<file path="config.mk">
export PLATFORM = ihp-sg13g2
export DESIGN_NAME = pairing_host_loader
export DESIGN_NICKNAME = d
export VERILOG_FILES = /design/src/rtl/pairing_host_loader.sv
export SDC_FILE = /design/constraint.sdc
export NUM_CORES = 1
export LEC_CHECK = 0
export BUFFER_PORTS_ARGS = -buffer_cell sg13g2_buf_2
export CAP_MARGIN = 15
export CORE_AREA = 25 25 422 425
export DETAILED_ROUTE_END_ITERATION = 10
export DIE_AREA = 0 0 447 450
export GPL_TIMING_DRIVEN = 0
export PLACE_DENSITY = 0.55
export SYNTH_ARGS = -nofsm -noshare
export SYNTH_HDL_FRONTEND = slang
export SYNTH_SLANG_ARGS = --single-unit
</file>
<file path="constraint.sdc">
create_clock -name clk -period 4 [get_ports clk]
set_clock_uncertainty 0.1 [all_clocks]
set_input_delay 0.8 -clock clk [delete_from_list [all_inputs] [get_ports clk]]
set_output_delay 0.8 -clock clk [all_outputs]
set_load 0.02 [all_outputs]
</file>
<file path="src/rtl/pairing_host_loader.sv">
// pairing_host_loader: host front end for BN254_pairing (operand load to L3 limbs, run control, readback).
// Latency: first RAM write t+1 after accept; core_run t+1 after start; rd_valid t+2+RD_LAT after read accept.
// Backpressure: one transaction at a time, readies low outside IDLE; `PAIRING_LOADER_BCAST_EN replicates writes to every bank.
package pairing_loader_pkg;
   localparam int ADD_DIV = 4;
   typedef logic [79:0] fp_div4_t;
   typedef struct packed {
      logic [7:0] carry;
      fp_div4_t   val;
   } limb_t;
   typedef limb_t [ADD_DIV-1:0] redundant_poly_L3;
   typedef logic [ADD_DIV*$bits(fp_div4_t)-1:0] M_tilde12_t;
endpackage

module pairing_host_loader
   import pairing_loader_pkg::*;
#(
   parameter int VAL_W   = $bits(M_tilde12_t),
   parameter int N_BANK  = 4,
   parameter int RD_LAT  = 4,
   parameter int BUSY_TO = 64
) (
   input  logic                   clk,
   input  logic                   rstn,
   input  logic                   wr_valid,
   output logic                   wr_ready,
   input  logic [8:0]             wr_addr,
   input  logic [VAL_W-1:0]       wr_data,
   input  logic                   start,
   input  logic [3:0]             func,
   output logic                   done,
   output logic                   err,
   input  logic                   rd_req_valid,
   output logic                   rd_req_ready,
   input  logic [8:0]             rd_addr,
   output logic                   rd_valid,
   input  logic                   rd_ready,
   output logic [288:0]           rd_data,
   output logic                   core_extin_en,
   output logic [8:0]             core_extin_addr,
   output redundant_poly_L3       core_extin_data,
   output logic                   core_run,
   output logic                   core_swrst,
   output logic [3:0]             core_n_func,
   output logic [8:0]             core_extout_addr,
   input  logic                   core_busy,
   input  logic [288:0]           core_extout_data
);
   localparam int FW = $bits(fp_div4_t);

   typedef enum logic [2:0] {IDLE, WRITE, RUN_HI, RUN_LO, RD_WAIT, RD_HOLD} state_t;

   state_t           state;
   logic [15:0]      cnt;
   logic [1:0]       bank_q;
   redundant_poly_L3 conv;
   logic             wr_acc, start_acc, rd_acc;
`ifdef PAIRING_LOADER_BCAST_EN
   logic [6:0]       wr_lo_q;
`endif

   always_comb begin
      conv = '0;
      for (int i = 0; i < ADD_DIV; i++) begin
         conv[i].val   = wr_data[i*FW +: FW];
         conv[i].carry = '0;
      end
   end

   // Priority in IDLE: write, then start, then read.
   assign wr_acc    = (state == IDLE) && wr_valid && wr_ready;
   assign start_acc = (state == IDLE) && start && !wr_valid;
   assign rd_acc    = (state == IDLE) && rd_req_valid && rd_req_ready && !wr_valid && !start;

   always_ff @(posedge clk or negedge rstn) begin
      if (!rstn) begin
         state            <= IDLE;
         cnt              <= '0;
         bank_q           <= '0;
         wr_ready         <= 1'b0;
         rd_req_ready     <= 1'b0;
         done             <= 1'b0;
         err              <= 1'b0;
         rd_valid         <= 1'b0;
         rd_data          <= '0;
         core_extin_en    <= 1'b0;
         core_extin_addr  <= '0;
         core_extin_data  <= '0;
         core_run         <= 1'b0;
         core_swrst       <= 1'b0;
         core_n_func      <= '0;
         core_extout_addr <= '0;
`ifdef PAIRING_LOADER_BCAST_EN
         wr_lo_q          <= '0;
`endif
      end else begin
         done     <= 1'b0;
         core_run <= 1'b0;
         case (state)
            IDLE: begin
               if (wr_acc) begin
                  core_extin_en   <= 1'b1;
                  core_extin_data <= conv;
                  core_swrst      <= 1'b1;
                  wr_ready        <= 1'b0;
                  rd_req_ready    <= 1'b0;
                  state           <= WRITE;
`ifdef PAIRING_LOADER_BCAST_EN
                  core_extin_addr <= {2'd0, wr_addr[6:0]};
                  wr_lo_q         <= wr_addr[6:0];
                  bank_q          <= 2'd0;
`else
                  // Starting on the last bank makes WRITE a single cycle.
                  core_extin_addr <= wr_addr;
                  bank_q          <= 2'(N_BANK-1);
`endif
               end else if (start_acc) begin
                  core_n_func  <= func;
                  core_run     <= 1'b1;
                  core_swrst   <= 1'b0;
                  err          <= 1'b0;
                  cnt          <= '0;
                  wr_ready     <= 1'b0;
                  rd_req_ready <= 1'b0;
                  state        <= RUN_HI;
               end else if (rd_acc) begin
                  core_extout_addr <= rd_addr;
                  cnt              <= '0;
                  wr_ready         <= 1'b0;
                  rd_req_ready     <= 1'b0;
                  state            <= RD_WAIT;
               end else begin
                  wr_ready     <= 1'b1;
                  rd_req_ready <= !wr_valid && !start;
               end
            end
            WRITE: begin
               if (bank_q == 2'(N_BANK-1)) begin
                  core_extin_en <= 1'b0;
                  wr_ready      <= 1'b1;
                  rd_req_ready  <= !wr_valid && !start;
                  state         <= IDLE;
               end else begin
                  bank_q <= bank_q + 2'd1;
`ifdef PAIRING_LOADER_BCAST_EN
                  core_extin_addr <= {bank_q + 2'd1, wr_lo_q};
`endif
               end
            end
            RUN_HI: begin
               if (core_busy) begin
                  state <= RUN_LO;
               end else if (cnt == 16'(BUSY_TO-1)) begin
                  err          <= 1'b1;
                  done         <= 1'b1;
                  wr_ready     <= 1'b1;
                  rd_req_ready <= !wr_valid && !start;
                  state        <= IDLE;
               end else begin
                  cnt <= cnt + 16'd1;
               end
            end
            RUN_LO: begin
               if (!core_busy) begin
                  done         <= 1'b1;
                  wr_ready     <= 1'b1;
                  rd_req_ready <= !wr_valid && !start;
                  state        <= IDLE;
               end
            end
            RD_WAIT: begin
               // Address went out one cycle before RD_WAIT began; data settles RD_LAT cycles later.
               if (cnt == 16'(RD_LAT)) begin
                  rd_data  <= core_extout_data;
                  rd_valid <= 1'b1;
                  state    <= RD_HOLD;
               end else begin
                  cnt <= cnt + 16'd1;
               end
            end
            RD_HOLD: begin
               if (rd_ready) begin
                  rd_valid     <= 1'b0;
                  wr_ready     <= 1'b1;
                  rd_req_ready <= !wr_valid && !start;
                  state        <= IDLE;
               end
            end
            default: state <= IDLE;
         endcase
      end
   end
endmodule

</file>
==> summary.md, run 1 <==
| Metric | Value |
|---|---|
| Initial antenna violation count | `9` |
| Post-DP HPWL | `between 150 and 200 mm` |
| DR WL/cell | `~57 um` |
| Tap Cells | `0` |
| CTS Buffer Depth | `3` |
| Worst slew pin tran | `0.318 ns` |
| Clock net sink count | `660` |
| Final Hold Fails | `0` |
| Post-route ant nets | `0` |
| Max Cap Viol | `0` |
| Fin util | `42.0%` |
| Status | `complete, but fails checks` |
| Detailed-routed wire length on Metal3 | `between 80 and 90 mm` |
| Worst Path Required | `4.12 ns` |
| First-pass GRT wire length | `between 200 and 250 mm` |
| Core ar. | `157000 um2` |
| Total Wirelength | `around 180 mm` |
| Finish-stage setup viols | `0` |
| RSZ-0062 raised after global routing | `false` |
| Worst-path clk slew | `0.03 ns` |
| Slew Limit Headroom | `87.3%` |
| FMAX | `428 MHz` |
| Ports | `1309` |
| CTS Buf Count | `100` |
| Synthesis-to-finish area growth | `38.2%` |
| Metal2 Routed Length | `about 95 mm` |
| Pre-CTS WS | `roughly 1.3 ns` |
| Register bit total from synthesis | `660` |
| Vias per cell | `a little under 6` |
| Peak VDD IR | `roughly 6 mV` |
| Worst path arrival time | `~2.5 ns` |
| Post-cts hold buffer count | `0` |
| Failing checks | `max-fanout violations` |
| Post-CTS Setup Bufs | `0` |
| Router iterations before antenna repair | `4` |
| Hold Path Class | `register to register` |
| CTS tree | `done` |
| H-tree Lvls | `4` |
| Sequential share of the synthesized area | `67.7%` |
| Die W | `447 um` |
| Yosys cell types | `34` |
| Max Fanout on Critical Path | `8` |
| Site Rows | `approximately 110` |
| Metal4 Wirelength | `about 3.0 mm` |
| Number of global-route vias before repair | `20957` |
| YS warnings | `1` |
| Die height | `around 450 um` |
| Grt ovf | `0` |
| Proportion of layout cells with a drive suffix above 1 | `around 47%` |
| Worst setup margin | `1.66 ns` |
| Final instance area | `around 66000 um2` |
| DP Area | `60900 um2` |
| Total global-route track usage | `11.3%` |
| CTS resizes | `0` |
| Port Buf Inserts | `1273` |
| Worst skew pair latency | `about 0.34 ns` |
| Via count | `19040` |
| Final Slew Violations | `0` |
| CP endpoint kind | `register` |
| Power Dens Cells | `between 400 and 500 nW/um2` |
| Die Area | `201000 um2` |
| Crit start category | `register` |
| Final min period | `approximately 2.3 ns` |
| Period utilization | `58.4%` |
| Number of DRC markers in iteration 0 | `about 1100` |
| Post-Syn Instances | `around 1600` |
| CTS root buf | `buf_16` |
| WS Path Type | `register to register` |
| Initial core utilization | `30.4%` |
| Largest net degree at the start of global routing | `17` |
| Synth Area per Inst | `30.1 um2` |
| GP Congestion | `about 0.7` |
| DRC errors left | `0` |
| Net total in the final layout | `roughly 3800` |
| Fillers | `between 9000 and 10000` |
| Max-fanout violation count | `1` |
| Synth Cell Area | `roughly 48000 um2` |
| Leakage dissipation | `about 6300 nW` |
-- power breakdown --
| group | internal [W] | switching, W |
|---|---|---|
| sequential | 0.0131 | 0.00107 |
| combinational | 0.00377 | 0.00458 |
| clock | 0.00410 | 0.00208 |
-- per-stage QoR --
step           hold WS, ns  TNS (ns)  total power, W  cells
2_1_floorplan        0.167         0          0.0182   1619
3_3_place_gp         0.182  -3126.59          0.0227   2892
4_1_cts              0.196         0          0.0288   3191
5_1_grt              0.220         0          0.0297   3193
6_report             0.195         0          0.0287   3193
3_5_place_dp         0.188         0          0.0226   3077
-- sequential cells by signal, indices dropped and copies added, names as in the netlist, 2 cells and up --
register / cells
bank_q: 2
core_extout_addr: 9
state: 3
cnt: 16
core_extin_addr: 9
rd_data: 289
core_n_func: 4
core_extin_data: 320
-- synthesized netlist by cell type (all sizes together) --
master,number,share of area [%]
nor2b,4,0.076
nor4,13,0.34
nand3,9,0.17
inv,11,0.13
buf,136,5.1
and2,5,0.095
nand2b,3,0.068
xnor2,13,0.39
a21oi,8,0.15
mux2,634,24
a21o,2,0.053
nand4,5,0.11
nand3b,4,0.11
or4,1,0.030
nor2,29,0.46
o21ai,13,0.25
tielo,1,0.015
and3,2,0.053
or3,2,0.053
a22oi,3,0.068
nor3,9,0.22
dfrbpq,660,68
or2,3,0.057
and4,1,0.030
nand2,17,0.27
-- layout make-up --
cell class	instances	area [um2]	share of cell area [%]
Antenna cell	2	10.9	0.0165
Sequential cell	660	32300	48.9
Clock buffer	113	5130	7.76
Clock inverter	1	10.9	0.0165
Buffer	136	2430	3.68
Tie cell	32	232	0.352
Timing Repair Buffer	1458	12900	19.5
Multi-Input combinational cell	780	13000	19.6
Inverter	11	59.9	0.0906
-- kinds of logic (layout without fill, tap and decap cells) --
family                    count (synthesis)  in the layout  synth area share (%)
buffers and inverters                   147           1719                  5.22
AOI/OAI and AO/OA                        26             26                 0.520
other                                     1             34                0.0152
muxes                                   634            634                  24.1
xor gates and xnor gates                 13             13                 0.395
DFF                                     660            660                  67.7
and+or+nand+nor                         107            107                  2.13
-- routing by layer --
layer	vias to the layer above	global-route usage [%]	part of all wire [%]
Metal1	9281	-	-
Metal2	9429	26.6	52
Metal3	328	19.1	47
Metal4	2	0.295	1.7
Metal5	-	0	0.0065
-- layout by cell type, fill, tap and decap left out --
master     Yosys  routed
a21o_1         2       2
a21oi_1        8       8
a22oi_1        3       3
and2_1         5       5
and3_1         2       2
and4_1         1       1
antennanp      0       2
buf_1         48     233
buf_16        29     142
buf_2         31    1304
buf_4         19      19
buf_8          9       9
dfrbpq_1     660     660
inv_1         11      11
inv_4          0       1
mux2_1       634     634
nand2_1       16      16
nand2_2        1       1
nand2b_1       2       2
nand2b_2       1       1
nand3_1        9       9
nand3b_1       4       4
nand4_1        5       5
nor2_1        27      27
nor2_2         2       2
nor2b_1        4       4
nor3_1         6       6
nor3_2         3       3
nor4_1        11      11
nor4_2         2       2
o21ai_1       13      13
or2_1          3       3
or3_1          2       2
or4_1          1       1
tielo          1      32
xnor2_1       13      13
-- worst paths after layout --
kind                               startpoint                    to  slack, ns  cells past startpoint
worst min register to register  core_extin_en         core_extin_en       0.19                      2
min in group asynchronous                rstn  core_extin_data[341]       0.98                      3
worst max-delay path                  cnt[10]          rd_data[156]       1.66                     12
worst max register to register        cnt[10]          rd_data[156]       1.66                     12
worst min-delay path            core_extin_en         core_extin_en       0.19                      2
max in group asynchronous                rstn  core_extin_data[179]       1.72                      7
-- critical path, stage by stage (launching register included) --
cell,delay (ns)
dfrbpq_1,0.18
buf_8,0.08
nor4_2,0.21
nand4_1,0.19
or2_1,0.15
buf_4,0.08
nor3_2,0.10
buf_8,0.16
buf_16,0.10
buf_1,0.25
buf_16,0.15
buf_1,0.23
mux2_1,0.22
Note: power is estimated with default switching activity, not from simulation.
==> run 2: changes to the inputs <==
--- a/config.mk
+++ b/config.mk
@@ -5,13 +5,14 @@
 export SDC_FILE = /design/constraint.sdc
 export NUM_CORES = 1
 export LEC_CHECK = 0
+export ABC_AREA = 1
 export BUFFER_PORTS_ARGS = -buffer_cell sg13g2_buf_2
 export CAP_MARGIN = 15
-export CORE_AREA = 25 25 422 425
+export CORE_AREA = 25 25 419 422
 export DETAILED_ROUTE_END_ITERATION = 10
-export DIE_AREA = 0 0 447 450
+export DIE_AREA = 0 0 444 447
 export GPL_TIMING_DRIVEN = 0
-export PLACE_DENSITY = 0.55
+export PLACE_DENSITY = 0.57
 export SYNTH_ARGS = -nofsm -noshare
 export SYNTH_HDL_FRONTEND = slang
 export SYNTH_SLANG_ARGS = --single-unit
==> constraint.sdc (replaced) <==
create_clock -name clk -period 2.1 [get_ports clk]
set_clock_uncertainty 0.1 [all_clocks]
set_input_delay 0.42 -clock clk [delete_from_list [all_inputs] [get_ports clk]]
set_output_delay 0.42 -clock clk [all_outputs]
set_load 0.02 [all_outputs]
==> run 2 against run 1 <==
  * The flow still finishes with violations (max-fanout violations)
  * Non-clock buffer count decreased by 21
  * Clock-buffer cell count unchanged
  * Die area decreased by 1.3%
  * Sequential cell count unchanged
  * Clock power increased by 91%
  * Utilization decreased by 0.074 points
  * Global-route usage decreased by 0.33 points
  * First-iteration DRC count decreased by 6.9%
  * Wire length decreased by 4.4%
  * Total power increased by 95%
  * Synthesized cell count decreased by 1.1%
  * Combinational power increased by 99%
  * Critical path type is now input port to asynchronous set/reset pin
  * Largest cell class unchanged
==> summary.md, run 2 <==
| Metric | Value |
|---|---|
| Post-route ant nets | `0 (unchanged)` |
| Crit start category | `input port` |
| YS warnings | `1 (unchanged)` |
| Final instance area | `64800 um2 (-2.0%)` |
| Post-Syn Instances | `1571 (-1.1%)` |
| Net total in the final layout | `3800 (-0.45%)` |
| Die Area | `198000 um2 (-1.3%)` |
| Yosys cell types | `31 (-8.8%)` |
| Top-count cell post-synth | `dfrbpq_1` |
| DP Area | `59600 um2 (-2.1%)` |
| Register bit total from synthesis | `660 (unchanged)` |
| CP endpoint kind | `asynchronous set/reset pin` |
| Post-cts hold buffer count | `0 (unchanged)` |
| Worst skew pair latency | `0.35 ns (about the same)` |
| Biggest register | `core_extin_data` |
| Synth Cell Area | `46500 um2 (-2.7%)` |
| Final min period | `approximately 1.9 ns` |
| Status | `complete, but fails checks` |
| Core ar. | `155000 um2 (-1.8%)` |
| Worst path arrival time | `1.94 ns (-0.52 ns)` |
| Number of DRC markers in iteration 0 | `981 (-6.9%)` |
| Leading cell types by count after synthesis | `660 x dfrbpq_1, 631 x mux2_1, 41 x buf_1` |
| Period utilization | `around 90%` |
| Yosys top cell by area | `dfrbpq_1` |
| Peak VDD IR | `11.7 mV (+93%)` |
| Fin util | `41.9% (-0.074 points)` |
| Initial core utilization | `30.1% (-0.28 points)` |
| Reg2Reg Depth | `9 (-3)` |
| Finish-stage setup viols | `0 (unchanged)` |
| Vias per cell | `5.84 (-2.0%)` |
| Grt ovf | `0 (unchanged)` |
| Total global-route track usage | `11.0% (-0.33 points)` |
| Die W | `444 um (-0.67%)` |
| GP Congestion | `0.656 (-8.0%)` |
| RSZ-0062 raised after global routing | `false` |
| Most common cell after layout, fill and taps aside | `buf_2` |
| Worst Path Required | `2.16 ns (-1.96 ns)` |
| Die height | `447 um (-0.67%)` |
| CTS root buf | `buf_16` |
| CTS tree | `done` |
| Ports | `1309 (unchanged)` |
| Slew Limit Headroom | `86.4% (-0.86 points)` |
| Synthesis-to-finish area growth | `39.3%` |
| Total Wirelength | `175 mm (-4.4%)` |
| Power Dens Cells | `863 nW/um2 (+99%)` |
| Sequential share of the synthesized area | `69.5% (+1.9 points)` |
| Post-CTS Setup Bufs | `0 (unchanged)` |
| Largest regs | `core_extin_data: 320 flops, rd_data: 289 flops, cnt: 16 flops` |
| Main synth FF type | `dfrbpq_1` |
| Synth Area per Inst | `29.6 um2 (-1.7%)` |
| Max reg flops | `320 (unchanged)` |
| First-pass GRT wire length | `224 mm (-5.1%)` |
| WS Path Type | `input port to asynchronous set/reset pin` |
| CTS Buf Count | `100 (unchanged)` |
| Most frequent cells in the layout | `1318 x buf_2, 660 x dfrbpq_1, 631 x mux2_1, 221 x buf_1, 113 x buf_16` |
| Total Power | `0.0559 W (+95%)` |
| DRC errors left | `0 (unchanged)` |
| CTS Buffer Depth | `3 (unchanged)` |
| Max Fanout on Critical Path | `8 (unchanged)` |
| Failing checks | `max-fanout violations` |
| Largest net degree at the start of global routing | `17 (unchanged)` |
| Site Rows | `104 (-0.95%)` |
| Clock net sink count | `660 (unchanged)` |
| H-tree Lvls | `4 (unchanged)` |
| Proportion of layout cells with a drive suffix above 1 | `47.2% (+0.69 points)` |
| FMAX | `~530 MHz` |
| Synth area leaders | `dfrbpq_1 70%, mux2_1 25%, buf_4 0.84%` |
| Hold Path Class | `input port to register` |
| Number of global-route vias before repair | `20750 (-0.99%)` |
| Ant diodes | `0 (-2)` |
| Top cell type's share of synthesized area | `69.5% (+1.9 points)` |
| Leakage dissipation | `6160 nW (-2.1%)` |
| Port Buf Inserts | `1276 (+0.24%)` |
| Post-DP HPWL | `151 mm (-5.6%)` |
| Final Slew Violations | `0 (unchanged)` |
| Hold Path Depth | `2 (unchanged)` |
| Max-fanout violation count | `1 (unchanged)` |
| Final Hold Fails | `0 (unchanged)` |
| Worst slew pin tran | `0.340 ns (+0.0215 ns)` |
| Tap Cells | `0 (unchanged)` |
| Router iterations before antenna repair | `4 (unchanged)` |
| Initial antenna violation count | `17 (+8)` |
| DR WL/cell | `55.2 um (-3.8%)` |
| Max Cap Viol | `0 (unchanged)` |
| Via count | `18540 (-2.6%)` |
| Worst-path clk slew | `0.03 ns (about the same)` |
-- run 2: cell count changes after synthesis, sizes merged, moves of 9 or more --
cell,previous run,this run
nor4,13,2
inv,11,29
xnor2,13,0
nand2,17,26
nor3,9,27
buf,136,115
-- run 2: cell type report --
type,count,area [um2]
fill,9048,89800
sequential,660,32300
timing repair buffer,1458,12900
multi-input combinational,766,12800
clock buffer,113,5130
buffer,115,1220
tie,32,232
inverter,29,169
clock inverter,1,10.9
-- run 2: power breakdown --
group | switching (W) | internal (W)
Sequential | 0.00210 | 0.0254
Combinational | 0.00905 | 0.00751
Clock | 0.00397 | 0.00781
-- run 2: final timing paths --
path                          start                    to  slack (ns)
hold reg to reg            rd_valid              rd_valid        0.19
setup / recovery               rstn  core_extin_data[202]        0.21
setup reg to reg           state[2]    core_extin_addr[6]        0.21
hold / removal             rd_ready              rd_valid        0.12
min in group asynchronous      rstn  core_extin_data[281]        0.74
max in group clk           state[2]    core_extin_addr[6]        0.21
-- run 2: critical path, stage by stage --
cell and delay, ns:
buf_2 0.05, buf_1 0.25, buf_1 0.27, buf_1 0.20, buf_1 0.20, buf_1 0.26
buf_1 0.29
-- run 2: layer usage --
layer	GRT usage (%)	routed length (um)
Metal2	24.1	85100
Metal4	0.00417	1030
Metal5	0	230
Metal3	20.2	89000
-- run 2: cells by family (layout without fill, tap and decap cells) --
| family | after synthesis | in the layout | share of synthesized area, % |
|---|---|---|---|
| muxes | 631 | 631 | 24.6 |
| DFF | 660 | 660 | 69.5 |
| buffers and inverters | 144 | 1716 | 2.98 |
| and+or+nand+nor | 112 | 112 | 2.35 |
| AOI/OAI and AO/OA | 23 | 23 | 0.492 |
| other | 1 | 32 | 0.0156 |
-- run 2: timing repair --
action	in CTS	in global routing
endpoints found under the hold margin	0	0
endpoints found under the setup margin	12	8
gates resized for setup	1	1
gates cloned	0	0
-- run 2: stage by stage --
step           hold slack, ns  setup slack, ns  TNS (ns)  instances
2_1_floorplan           0.174            0.680         0       1602
3_3_place_gp            0.178            -7.32  -4466.78       2878
3_5_place_dp            0.180           -0.314    -28.22       3060
4_1_cts               0.00782           0.0633         0       3174
5_1_grt                0.0120           0.0136         0       3174
6_report                0.117            0.209         0       3174
==> run 3: changes to the inputs <==
--- a/config.mk
+++ b/config.mk
@@ -8,11 +8,11 @@
 export ABC_AREA = 1
 export BUFFER_PORTS_ARGS = -buffer_cell sg13g2_buf_2
 export CAP_MARGIN = 15
-export CORE_AREA = 25 25 419 422
+export CORE_AREA = 25 25 420 423
 export DETAILED_ROUTE_END_ITERATION = 10
-export DIE_AREA = 0 0 444 447
+export DIE_AREA = 0 0 445 448
 export GPL_TIMING_DRIVEN = 0
-export PLACE_DENSITY = 0.57
+export PLACE_DENSITY = 0.54
 export SYNTH_ARGS = -nofsm -noshare
 export SYNTH_HDL_FRONTEND = slang
 export SYNTH_SLANG_ARGS = --single-unit
==> constraint.sdc (replaced) <==
create_clock -name clk -period 2.4 [get_ports clk]
set_clock_uncertainty 0.1 [all_clocks]
set_input_delay 0.48 -clock clk [delete_from_list [all_inputs] [get_ports clk]]
set_output_delay 0.48 -clock clk [all_outputs]
set_load 0.02 [all_outputs]
==> run 3 against run 2 <==
  * Sequential share of layout area is essentially flat
  * Cell count shrank 0.13%
  * Largest power group unchanged
  * Die area grew 0.45%
  * The flow still finishes with violations (max-fanout violations)
  * Global-route usage shrank 0.19 points
  * Clock-buffer cell count grew 1
  * Wire length shrank 1.3%
  * Non-clock buffer count shrank 5
  * Clock power shrank 12%
==> summary.md, run 3 (same netlist as run 2, synthesis figures left out) <==
| Metric | Value |
|---|---|
| DRC errors left | `0 (unchanged)` |
| Leakage dissipation | `6210 nW (+0.87%)` |
| Router iterations before antenna repair | `5 (+1)` |
| Reg2Reg Depth | `9 (unchanged)` |
| Die height | `448 um (+0.22%)` |
| Initial core utilization | `30.0% (-0.11 points)` |
| Synthesis-to-finish area growth | `39.2% (about the same)` |
| Most common cell after layout, fill and taps aside | `buf_2` |
| Final Slew Violations | `0 (unchanged)` |
| Hold Path Class | `input port to register` |
| Worst path arrival time | `2.13 ns (+0.19 ns)` |
| CTS tree | `done` |
| FF-to-FF End | `core_extin_addr[5]` |
| Worst skew pair latency | `0.34 ns (about the same)` |
| Failing checks | `max-fanout violations` |
| CP endpoint kind | `register` |
| First-pass GRT wire length | `224 mm (+0.14%)` |
| Reg-to-Reg Start | `state[2]` |
| Final Hold Fails | `0 (unchanged)` |
| Total global-route track usage | `10.8% (-0.19 points)` |
| Setup crit end | `core_extin_addr[5]` |
| Total Power | `0.0491 W (-12%)` |
| Net total in the final layout | `3795 (-0.13%)` |
| Period utilization | `a little over four fifths` |
| Worst-path clk slew | `0.03 ns (about the same)` |
| Vias per cell | `5.96 (+2.1%)` |
| Reg2reg setup slack | `0.40 ns (+0.19 ns)` |
| Finish-stage setup viols | `0 (unchanged)` |
| Post-DP HPWL | `150 mm (-1.1%)` |
| Max Fanout on Critical Path | `8 (unchanged)` |
| Power Dens Cells | `758 nW/um2 (-12%)` |
| FMAX | `approximately 500 MHz` |
| Ant diodes | `0 (unchanged)` |
| CTS root buf | `buf_16` |
| Largest regs | `core_extin_data: 320 flops, rd_data: 289 flops, cnt: 16 flops` |
| CTS Buf Count | `100 (unchanged)` |
| Via count | `18907 (+2.0%)` |
| Number of global-route vias before repair | `21386 (+3.1%)` |
| Grt ovf | `0 (unchanged)` |
| Worst Path Required | `2.53 ns (+0.37 ns)` |
| Tap Cells | `0 (unchanged)` |
| Port Buf Inserts | `1276 (unchanged)` |
| GP Congestion | `0.670 (+2.2%)` |
| Total Wirelength | `173 mm (-1.3%)` |
| Die W | `445 um (+0.23%)` |
| Fillers | `9019 (-0.32%)` |
| Worst slew pin tran | `0.371 ns (+0.0311 ns)` |
| Worst setup startpoint | `state[2]` |
| Worst setup margin | `0.403 ns (+0.193 ns)` |
| Max-fanout violation count | `1 (unchanged)` |
| Proportion of layout cells with a drive suffix above 1 | `47.2% (about the same)` |
| Status | `complete, but fails checks` |
| Initial antenna violation count | `11 (-6)` |
| RSZ-0062 raised after global routing | `false` |
| DR WL/cell | `54.6 um (-1.1%)` |
| Number of DRC markers in iteration 0 | `993 (+1.2%)` |
| WS Path Type | `register to register` |
| Core ar. | `155000 um2 (+0.37%)` |
| Max reg flops | `320 (unchanged)` |
| Max Cap Viol | `0 (unchanged)` |
| H-tree Lvls | `4 (unchanged)` |
| Biggest register | `core_extin_data` |
| CTS Buffer Depth | `3 (unchanged)` |
| Peak VDD IR | `7.56 mV (-36%)` |
| Crit start category | `register` |
| Post-route ant nets | `0 (unchanged)` |
| Post-CTS Setup Bufs | `0 (unchanged)` |
| Most frequent cells in the layout | `1317 x buf_2, 660 x dfrbpq_1, 631 x mux2_1, 217 x buf_1, 113 x buf_16` |
| Clock net sink count | `660 (unchanged)` |
| Ports | `1309 (unchanged)` |
| Die Area | `199000 um2 (+0.45%)` |
| Pre-CTS WS | `-0.336 ns (-0.0225 ns)` |
| Site Rows | `104 (unchanged)` |
| Final min period | `approximately 2 ns` |
| Hold Path Depth | `2 (unchanged)` |
| Slew Limit Headroom | `85.2% (-1.2 points)` |
| Largest net degree at the start of global routing | `17 (unchanged)` |
[run 3: worst min-delay path by stage]
| stage | from | to | slack [ns] |
|---|---|---|---|
| 3_5_place_dp | rd_valid | rd_valid | 0.18 |
| 3_3_place_gp | rd_valid | rd_valid | 0.18 |
| 5_1_grt | rd_ready | rd_valid | 0.11 |
| 4_1_cts | wr_data[63] | core_extin_data[63] | 0.10 |
| 2_1_floorplan | cnt[2] | cnt[2] | 0.17 |
| 6_report | rd_ready | rd_valid | 0.19 |
[run 3: critical path: stages, from the launching register on]
cell      delay, ns
dfrbpq_1       0.18
buf_8          0.09
nor3_2         0.05
nand2b_1       0.06
buf_1          0.28
buf_2          0.21
buf_2          0.22
buf_2          0.15
buf_1          0.31
mux2_1         0.23
[run 3: stage by stage]
stage | hold WS (ns) | TNS [ns] | std cells | utilization (%) | area (um2)
6_report | 0.190 | 0 | 3170 | 41.7 | 64700
3_3_place_gp | 0.179 | -4029.29 | 2878 | 37.6 | 58300
5_1_grt | 0.112 | 0 | 3170 | 41.7 | 64700
3_5_place_dp | 0.182 | -8.77 | 3055 | 38.4 | 59600
4_1_cts | 0.101 | 0 | 3170 | 41.7 | 64700
2_1_floorplan | 0.174 | 0 | 1602 | - | 46700
[run 3: repair_timing]
action	in CTS	in global routing
hold buffers	0	0
endpoints found under the hold margin	0	0
resized for setup	1	0
setup endpoints to repair	7	0
[run 3: layout make-up]
type | count | area, um2 | area share (%)
Sequential cell | 660 | 32300 | 49.9
Timing Repair Buffer | 1453 | 12900 | 19.9
Multi-Input combinational cell | 766 | 12800 | 19.7
Clock buffer | 114 | 5150 | 7.95
Buffer | 115 | 1220 | 1.88
Tie cell | 32 | 232 | 0.359
Inverter | 29 | 169 | 0.261
Clock inverter | 1 | 5.44 | 0.00841
[run 3: metal layers]
| layer | vias up | wire [um] | global-route usage (%) |
|---|---|---|---|
| Metal2 | 9436 | 87800 | 24.9 |
| Metal1 | 9187 | - | - |
| Metal5 | - | 204 | 0 |
| Metal3 | 260 | 83200 | 18.8 |
| Metal4 | 24 | 1920 | 0.0998 |
[run 3: power breakdown]
part	switching [W]	internal, W	total, W
Clock	0.00352	0.00686	0.0104
Sequential	0.00190	0.0223	0.0242
Combinational	0.00795	0.00657	0.0145
